**src/rtl/mips_control_unit_if.sv**
```systemverilog
// Control bus between the multicycle MIPS controller and its datapath.
// Carries the decoded instruction fields and ALU flags into the controller, and
// every register load, reset, write strobe and mux select back out to the datapath.
//   master : controller side (drives strobes/selects, reads Opcode/Funct/Zero/Overflow)
//   slave  : datapath side (the mirror image)
interface mips_control_unit_if;
  logic [5:0] Opcode;
  logic [5:0] Funct;
  logic       Zero;
  logic       Overflow;

  logic       PC_reset;
  logic       MDR_reset;
  logic       Instr_Reg_reset;
  logic       PC_load;
  logic       MDR_load;
  logic       IRWrite;
  logic       A_load;
  logic       B_load;
  logic       AluOut_load;
  logic       EPC_load;
  logic       wr;
  logic       RegWrite;
  logic       IorD;
  logic       RegDst;
  logic       MemtoReg;
  logic       ALUSrcA;
  logic [1:0] ALUSrcB;
  logic [2:0] ALU_sel;
  logic [1:0] PCSource;
  logic [7:0] Estado;

  modport master (
    input  Opcode, Funct, Zero, Overflow,
    output PC_reset, MDR_reset, Instr_Reg_reset, PC_load, MDR_load, IRWrite, A_load,
           B_load, AluOut_load, EPC_load, wr, RegWrite, IorD, RegDst, MemtoReg, ALUSrcA,
           ALUSrcB, ALU_sel, PCSource, Estado
  );

  modport slave (
    output Opcode, Funct, Zero, Overflow,
    input  PC_reset, MDR_reset, Instr_Reg_reset, PC_load, MDR_load, IRWrite, A_load,
           B_load, AluOut_load, EPC_load, wr, RegWrite, IorD, RegDst, MemtoReg, ALUSrcA,
           ALUSrcB, ALU_sel, PCSource, Estado
  );
endinterface

```
**src/rtl/mips_control_unit.sv**
```systemverilog
// Multicycle MIPS controller: fetch, decode, R-type, addi, lw, sw, beq, bne, j.
// Ports:
//   Clk      - rising-edge clock
//   Reset_n  - asynchronous active-low reset (forces RESET state and datapath clears)
//   bus_io   - mips_control_unit_if.master: instruction fields/flags in, strobes/selects out
// Configuration macro: MIPS_EXCEPTION_EN enables overflow and invalid-opcode exceptions
// (EXC_OVF/EXC_OPC, EPC <- PC - 4, PC <- 32'h0000_00FC). Without it overflow is ignored
// and unknown instructions retire as NOPs.
// Outputs are registered from the next state; the only combinational output path is
// the branch PC_load, which follows Zero during BRANCH.
module mips_control_unit (
  input logic                 Clk,
  input logic                 Reset_n,
  mips_control_unit_if.master bus_io
);

  typedef enum logic [4:0] {
    StReset = 5'd0, StFetch = 5'd1, StFetchWait = 5'd2, StDecode = 5'd3, StMemAddr = 5'd4,
    StLwRead = 5'd5, StLwWait = 5'd6, StLwWb = 5'd7, StSwWrite = 5'd8, StRExec = 5'd9,
    StRWb = 5'd10, StBranch = 5'd11, StJump = 5'd12, StAddiExec = 5'd13, StAddiWb = 5'd14,
    StExcOvf = 5'd15, StExcOpc = 5'd16
  } state_e;

  typedef struct packed {
    logic       pc_reset, mdr_reset, ir_reset;
    logic       pc_load, mdr_load, ir_write, a_load, b_load, aluout_load, epc_load;
    logic       wr, reg_write, iord, reg_dst, mem_to_reg, alu_src_a;
    logic [1:0] alu_src_b;
    logic [2:0] alu_sel;
    logic [1:0] pc_source;
  } ctrl_t;

  localparam logic [5:0] OpRType = 6'h00;
  localparam logic [5:0] OpJ     = 6'h02;
  localparam logic [5:0] OpBeq   = 6'h04;
  localparam logic [5:0] OpBne   = 6'h05;
  localparam logic [5:0] OpAddi  = 6'h08;
  localparam logic [5:0] OpLw    = 6'h23;
  localparam logic [5:0] OpSw    = 6'h2B;

  localparam logic [2:0] AluAdd = 3'b001;
  localparam logic [2:0] AluSub = 3'b010;

  state_e state_q, state_d;
  ctrl_t  ctrl_q, ctrl_d;

  function automatic logic r_funct_ok(logic [5:0] f);
    return (f == 6'h20) || (f == 6'h22) || (f == 6'h24) || (f == 6'h26) || (f == 6'h2A);
  endfunction

  function automatic logic [2:0] r_alu_sel(logic [5:0] f);
    logic [2:0] sel;
    case (f)
      6'h22:   sel = AluSub;
      6'h24:   sel = 3'b011;
      6'h26:   sel = 3'b110;
      6'h2A:   sel = 3'b111;
      default: sel = AluAdd;
    endcase
    return sel;
  endfunction

  // Control word for the cycle spent in state st.
  function automatic ctrl_t decode_ctrl(state_e st, logic [5:0] f);
    ctrl_t c;
    c = '0;
    case (st)
      StReset: begin
        c.pc_reset = 1'b1;
        c.mdr_reset = 1'b1;
        c.ir_reset = 1'b1;
      end
      StFetchWait: begin
        c.ir_write = 1'b1;
        c.alu_src_b = 2'b01;
        c.alu_sel = AluAdd;
        c.pc_load = 1'b1;
      end
      StDecode: begin
        c.a_load = 1'b1;
        c.b_load = 1'b1;
        c.alu_src_b = 2'b11;
        c.alu_sel = AluAdd;
        c.aluout_load = 1'b1;
      end
      StRExec: begin
        c.alu_src_a = 1'b1;
        c.alu_sel = r_alu_sel(f);
        c.aluout_load = 1'b1;
      end
      StRWb: begin
        c.reg_dst = 1'b1;
        c.reg_write = 1'b1;
      end
      StAddiExec, StMemAddr: begin
        c.alu_src_a = 1'b1;
        c.alu_src_b = 2'b10;
        c.alu_sel = AluAdd;
        c.aluout_load = 1'b1;
      end
      StAddiWb:  c.reg_write = 1'b1;
      StLwRead:  c.iord = 1'b1;
      StLwWait:  c.mdr_load = 1'b1;
      StLwWb: begin
        c.mem_to_reg = 1'b1;
        c.reg_write = 1'b1;
      end
      StSwWrite: begin
        c.iord = 1'b1;
        c.wr = 1'b1;
      end
      // PC_load here is added combinationally from Zero.
      StBranch: begin
        c.alu_src_a = 1'b1;
        c.alu_sel = AluSub;
        c.pc_source = 2'b01;
      end
      StJump: begin
        c.pc_source = 2'b10;
        c.pc_load = 1'b1;
      end
`ifdef MIPS_EXCEPTION_EN
      StExcOvf, StExcOpc: begin
        c.alu_src_b = 2'b01;
        c.alu_sel = AluSub;
        c.epc_load = 1'b1;
        c.pc_source = 2'b11;
        c.pc_load = 1'b1;
      end
`endif
      default: c = '0;
    endcase
    return c;
  endfunction

  always_comb begin
    state_d = state_q;
    case (state_q)
      StReset:     state_d = StFetch;
      StFetch:     state_d = StFetchWait;
      StFetchWait: state_d = StDecode;
      StDecode: begin
        if (bus_io.Opcode == OpRType && r_funct_ok(bus_io.Funct)) state_d = StRExec;
        else if (bus_io.Opcode == OpLw || bus_io.Opcode == OpSw) state_d = StMemAddr;
        else if (bus_io.Opcode == OpBeq || bus_io.Opcode == OpBne) state_d = StBranch;
        else if (bus_io.Opcode == OpJ) state_d = StJump;
        else if (bus_io.Opcode == OpAddi) state_d = StAddiExec;
`ifdef MIPS_EXCEPTION_EN
        else state_d = StExcOpc;
`else
        else state_d = StFetch;
`endif
      end
      StMemAddr:   state_d = (bus_io.Opcode == OpLw) ? StLwRead : StSwWrite;
      StLwRead:    state_d = StLwWait;
      StLwWait:    state_d = StLwWb;
`ifdef MIPS_EXCEPTION_EN
      // Only add/sub trap; and/xor/slt never overflow architecturally.
      StRExec:     state_d = (bus_io.Overflow && (bus_io.Funct == 6'h20 || bus_io.Funct == 6'h22))
                             ? StExcOvf : StRWb;
      StAddiExec:  state_d = bus_io.Overflow ? StExcOvf : StAddiWb;
`else
      StRExec:     state_d = StRWb;
      StAddiExec:  state_d = StAddiWb;
`endif
      default:     state_d = StFetch;
    endcase
  end

  always_comb ctrl_d = decode_ctrl(state_d, bus_io.Funct);

  always_ff @(posedge Clk or negedge Reset_n) begin
    if (!Reset_n) begin
      state_q <= StReset;
      ctrl_q  <= decode_ctrl(StReset, 6'h00);
    end else begin
      state_q <= state_d;
      ctrl_q  <= ctrl_d;
    end
  end

`ifndef MIPS_EXCEPTION_EN
  logic unused_overflow;
  assign unused_overflow = bus_io.Overflow;
`endif

  // Opcode[0] distinguishes bne (0x05) from beq (0x04).
  logic branch_taken;
  assign branch_taken = (state_q == StBranch) && (bus_io.Opcode[0] ? !bus_io.Zero : bus_io.Zero);

  assign bus_io.PC_reset        = ctrl_q.pc_reset;
  assign bus_io.MDR_reset       = ctrl_q.mdr_reset;
  assign bus_io.Instr_Reg_reset = ctrl_q.ir_reset;
  assign bus_io.PC_load         = ctrl_q.pc_load | branch_taken;
  assign bus_io.MDR_load        = ctrl_q.mdr_load;
  assign bus_io.IRWrite         = ctrl_q.ir_write;
  assign bus_io.A_load          = ctrl_q.a_load;
  assign bus_io.B_load          = ctrl_q.b_load;
  assign bus_io.AluOut_load     = ctrl_q.aluout_load;
  assign bus_io.EPC_load        = ctrl_q.epc_load;
  assign bus_io.wr              = ctrl_q.wr;
  assign bus_io.RegWrite        = ctrl_q.reg_write;
  assign bus_io.IorD            = ctrl_q.iord;
  assign bus_io.RegDst          = ctrl_q.reg_dst;
  assign bus_io.MemtoReg        = ctrl_q.mem_to_reg;
  assign bus_io.ALUSrcA         = ctrl_q.alu_src_a;
  assign bus_io.ALUSrcB         = ctrl_q.alu_src_b;
  assign bus_io.ALU_sel         = ctrl_q.alu_sel;
  assign bus_io.PCSource        = ctrl_q.pc_source;
  assign bus_io.Estado          = {3'b000, state_q};

endmodule

```
**src/flat_wrapper.sv**
```systemverilog
// flat-port wrapper written by rule: the top's interface ports become plain ports
module mips_control_unit_flat 
  (Clk, Reset_n, bus_io_Opcode, bus_io_Funct, bus_io_Zero, bus_io_Overflow, bus_io_PC_reset, bus_io_MDR_reset, bus_io_Instr_Reg_reset, bus_io_PC_load, bus_io_MDR_load, bus_io_IRWrite, bus_io_A_load, bus_io_B_load, bus_io_AluOut_load, bus_io_EPC_load, bus_io_wr, bus_io_RegWrite, bus_io_IorD, bus_io_RegDst, bus_io_MemtoReg, bus_io_ALUSrcA, bus_io_ALUSrcB, bus_io_ALU_sel, bus_io_PCSource, bus_io_Estado);
  mips_control_unit_if bus_io_i ();
  input logic Clk;
  input logic Reset_n;
  input wire logic [$bits(bus_io_i.Opcode)-1:0] bus_io_Opcode;
  input wire logic [$bits(bus_io_i.Funct)-1:0] bus_io_Funct;
  input wire logic [$bits(bus_io_i.Zero)-1:0] bus_io_Zero;
  input wire logic [$bits(bus_io_i.Overflow)-1:0] bus_io_Overflow;
  output wire logic [$bits(bus_io_i.PC_reset)-1:0] bus_io_PC_reset;
  output wire logic [$bits(bus_io_i.MDR_reset)-1:0] bus_io_MDR_reset;
  output wire logic [$bits(bus_io_i.Instr_Reg_reset)-1:0] bus_io_Instr_Reg_reset;
  output wire logic [$bits(bus_io_i.PC_load)-1:0] bus_io_PC_load;
  output wire logic [$bits(bus_io_i.MDR_load)-1:0] bus_io_MDR_load;
  output wire logic [$bits(bus_io_i.IRWrite)-1:0] bus_io_IRWrite;
  output wire logic [$bits(bus_io_i.A_load)-1:0] bus_io_A_load;
  output wire logic [$bits(bus_io_i.B_load)-1:0] bus_io_B_load;
  output wire logic [$bits(bus_io_i.AluOut_load)-1:0] bus_io_AluOut_load;
  output wire logic [$bits(bus_io_i.EPC_load)-1:0] bus_io_EPC_load;
  output wire logic [$bits(bus_io_i.wr)-1:0] bus_io_wr;
  output wire logic [$bits(bus_io_i.RegWrite)-1:0] bus_io_RegWrite;
  output wire logic [$bits(bus_io_i.IorD)-1:0] bus_io_IorD;
  output wire logic [$bits(bus_io_i.RegDst)-1:0] bus_io_RegDst;
  output wire logic [$bits(bus_io_i.MemtoReg)-1:0] bus_io_MemtoReg;
  output wire logic [$bits(bus_io_i.ALUSrcA)-1:0] bus_io_ALUSrcA;
  output wire logic [$bits(bus_io_i.ALUSrcB)-1:0] bus_io_ALUSrcB;
  output wire logic [$bits(bus_io_i.ALU_sel)-1:0] bus_io_ALU_sel;
  output wire logic [$bits(bus_io_i.PCSource)-1:0] bus_io_PCSource;
  output wire logic [$bits(bus_io_i.Estado)-1:0] bus_io_Estado;
  assign bus_io_i.Opcode = bus_io_Opcode;
  assign bus_io_i.Funct = bus_io_Funct;
  assign bus_io_i.Zero = bus_io_Zero;
  assign bus_io_i.Overflow = bus_io_Overflow;
  assign bus_io_PC_reset = bus_io_i.PC_reset;
  assign bus_io_MDR_reset = bus_io_i.MDR_reset;
  assign bus_io_Instr_Reg_reset = bus_io_i.Instr_Reg_reset;
  assign bus_io_PC_load = bus_io_i.PC_load;
  assign bus_io_MDR_load = bus_io_i.MDR_load;
  assign bus_io_IRWrite = bus_io_i.IRWrite;
  assign bus_io_A_load = bus_io_i.A_load;
  assign bus_io_B_load = bus_io_i.B_load;
  assign bus_io_AluOut_load = bus_io_i.AluOut_load;
  assign bus_io_EPC_load = bus_io_i.EPC_load;
  assign bus_io_wr = bus_io_i.wr;
  assign bus_io_RegWrite = bus_io_i.RegWrite;
  assign bus_io_IorD = bus_io_i.IorD;
  assign bus_io_RegDst = bus_io_i.RegDst;
  assign bus_io_MemtoReg = bus_io_i.MemtoReg;
  assign bus_io_ALUSrcA = bus_io_i.ALUSrcA;
  assign bus_io_ALUSrcB = bus_io_i.ALUSrcB;
  assign bus_io_ALU_sel = bus_io_i.ALU_sel;
  assign bus_io_PCSource = bus_io_i.PCSource;
  assign bus_io_Estado = bus_io_i.Estado;
  mips_control_unit u_core (.Clk(Clk), .Reset_n(Reset_n), .bus_io(bus_io_i));
endmodule
```
**config.mk**
```make
export PLATFORM = ihp-sg13g2
export DESIGN_NAME = mips_control_unit_flat
export DESIGN_NICKNAME = d
export VERILOG_FILES = /design/src/rtl/mips_control_unit_if.sv /design/src/rtl/mips_control_unit.sv /design/src/flat_wrapper.sv
export SDC_FILE = /design/constraint.sdc
export NUM_CORES = 1
export LEC_CHECK = 0
export ABC_AREA = 1
export BUFFER_PORTS_ARGS = -buffer_cell sg13g2_buf_2
export CAP_MARGIN = 20
export CORE_UTILIZATION = 54
export DETAILED_ROUTE_END_ITERATION = 8
export PLACE_DENSITY_LB_ADDON = 0.1
export RECOVER_POWER = 100
export SLEW_MARGIN = 0
export SYNTH_ARGS = -nofsm -noshare
export SYNTH_HDL_FRONTEND = slang
export SYNTH_SLANG_ARGS = --single-unit
```
**constraint.sdc**
```tcl
create_clock -name Clk -period 1.67 [get_ports Clk]
set_input_delay 0.0835 -clock Clk [delete_from_list [all_inputs] [get_ports Clk]]
set_output_delay 0.0835 -clock Clk [all_outputs]
set_load 0.05 [all_outputs]
```
==> out/metrics.csv <==
metric,value,unit
Layout area overhead,13.0,%
Synth top area share,0.518,
Worst Reg2Reg Path Length in Cells,11,
Post-Syn Instances,151,
GPL Wtd Cong,0.547,
first-pass GRT wire length,5670,µm
reg2reg setup slack,0.33,ns
DR WL/cell,19.0,µm
status,completed,
post-layout min period,1.34,ns
largest family of logic cells by synthesized area,simple AND/OR/NAND/NOR gates,
FMAX,746,MHz
post-route clock period utilization,0.803,
PortBufs,40,
worst-skew pair later-pin latency,0.20,ns
DR WL Metal4,78,µm
Detailed Route WL,3600,µm
RSZ-0062 raised after global routing,false,
setup violators final,0,
XOR/XNOR share of the synthesized area,0.00668,
"Warnings, synthesis",1,
share of layout cells above drive strength 1,0.190,
final hold vios,0,
Power Density,692,nW/µm²
"most common cell after layout, fill and taps aside",buf_1,
Placed Cells incl. Taps,183,
Placement Setup Slack,0.446,ns
Mean Syn Cell Area,14.4,µm²
WHS Path Cells,3,
Hold Crit Class,input pin to flip-flop,
critical path type,flip-flop to flip-flop,
Core Footprint,3800,µm²
Bufs on Longest Clock Path,2,
Die Wd,98.4,µm
Sink Count,23,
max-fanout violation count,0,
GRT Resource Usage Total,0.0552,
TritonCTS clock tree,done,
nets,206,
die extent in y,98.4,µm
IO Pins,47,
Initial Utilization,0.572,
Area contributors post-synth,"dfrbpq_1 (52%), nand2_1 (8.0%), nor2_1 (6.0%)",
CP max FO,6,
Detail Placement HPWL,3040,µm
Root Driver,buf_2,
post-CTS sizing,0,
Setup Skew,0.00904,ns
Worst VDD drop,0.00364,V
TAP cells,0,
drt via density,5.04,
"Primary FF master, synth",dfrbpq_1,
number of global-route vias before repair,947,
antenna violations before repair,0,
compound-cell area share of the yosys netlist,0.0367,
num rows,16,
Metal3 Wirelength,1610,µm
Yosys reg bits,23,
fin worst setup slack,0.329,ns
Worst Setup Start Kind,flip-flop,
Tightest Pin Transition,0.224,ns
fraction of synthesized area in multiplexers,0,
Clock Pin Slew Worst Setup and Hold Paths,0.06,ns
CP required,1.75,ns
register area share after synthesis,0.518,
Yosys top cell by area,dfrbpq_1,
Final Max Slew Viols,0,
# DRC,0,
most frequent cells in the layout,"buf_1 (30), nand2_1 (25), dfrbpq_1 (23)",
Via Count,953,
Synth cell types,22,
CTS Hold Bufs,0,
Congestion Overflow GR,0,
Lkg Pwr,91.1,nW
H-tree levels,2,
post-route ant nets,0,
setup bufs post-CTS,0,
Metal2 wire length,1900,µm
Ant. Diodes,0,
CP Data Arrival Time,1.42,ns
Finished Layout Cells,189,
first-pass iteration count of the detailed router,4,
MaxCap Viol Count,0,
DRC violation total after the first TritonRoute iteration,30,
nature of the critical path endpoint,flip-flop,
DIE AREA,9690,µm²
Rel. slew slack,0.911,
TNS Setup,0,ns
largest net degree at the start of global routing,9,
mapped cell area,2170,µm²
CTS Buf Count,5,
simple-gate share of the synthesized area,0.311,
==> path summary, 6_finish.rpt <==
kind | end | startpoint
setup reg to reg | u_core.bus_io.ALU_sel[1]$_DFF_PN0_ | u_core.state_q[2]$_DFF_PN0_
max in group asynchronous | u_core.bus_io.Instr_Reg_reset$_DFF_PN1_ | Reset_n
min in group asynchronous | u_core.state_q[3]$_DFF_PN0_ | Reset_n
hold / removal | u_core.bus_io.ALU_sel[2]$_DFF_PN0_ | bus_io_Funct[3]
setup / recovery | u_core.bus_io.ALU_sel[1]$_DFF_PN0_ | u_core.state_q[2]$_DFF_PN0_
hold reg to reg | u_core.bus_io.RegDst$_DFF_PN0_ | u_core.state_q[2]$_DFF_PN0_
==> through the flow <==
stage	total power, mW	cell area [µm²]	utilization	hold WS [ns]
2_1_floorplan	1.44	2200	-	0.181
3_3_place_gp	1.58	2480	0.652	0.284
3_5_place_dp	1.59	2480	0.652	0.285
4_1_cts	1.75	2530	0.665	0.0715
5_1_grt	1.78	2460	0.646	0.0656
6_report	1.70	2460	0.646	0.0794
==> worst max-delay path, stage by stage (launching register included) <==
cell	delay [ns]
dfrbpq_1	0.24
nor2_2	0.08
inv_2	0.05
nor2_1	0.15
inv_1	0.11
nor2_2	0.14
nor2_1	0.06
nand2_1	0.06
a21oi_1	0.07
nor2_2	0.10
a21oi_1	0.11
nor2_2	0.06
==> state kept, by name (all words and copies together) (netlist names), 2 cells and up <==
| register | cells |
|---|---|
| u_core.bus_io.ALU_sel | 3 |
| u_core.state_q | 4 |
| u_core.bus_io.PCSource | 2 |
| u_core.bus_io.ALUSrcB | 2 |
==> cells in the mapped netlist, types with 4 or more instances <==
master / number
buf_1: 15
dfrbpq_1: 23
nor3_1: 4
nor2_2: 10
nand2b_1: 5
nand2_2: 5
nand3_1: 9
nand2_1: 24
nor2_1: 18
inv_1: 18
==> report_power, final <==
| part | switching [mW] | internal, mW |
|---|---|---|
| Combinational | 0.443 | 0.149 |
| Sequential | 0.0315 | 0.907 |
| Clock | 0.108 | 0.0617 |
| Total | 0.582 | 1.12 |
==> area by class of cell <==
cell class	count	area, µm²
inverter	24	151
fill	218	1350
multi-input combinational	87	749
timing repair buffer	43	336
sequential	23	1130
clock inverter	1	5.44
clock buffer	5	45.4
tie	6	43.5
==> cell families (layout without fill, tap and decap cells) <==
kind of cell	Yosys count	in the layout
buffers and inverters	39	73
AND/OR/NAND/NOR	79	79
AO/OA/AOI/OAI	7	7
XOR/XNOR	1	1
flip-flops	23	23
other	2	6
==> metal layers <==
metal,share of wire,GRT usage
Metal4,0.022,0
Metal2,0.53,0.145
Metal3,0.45,0.0836
Metal5,0,0
(Power assumes the default switching activity.)
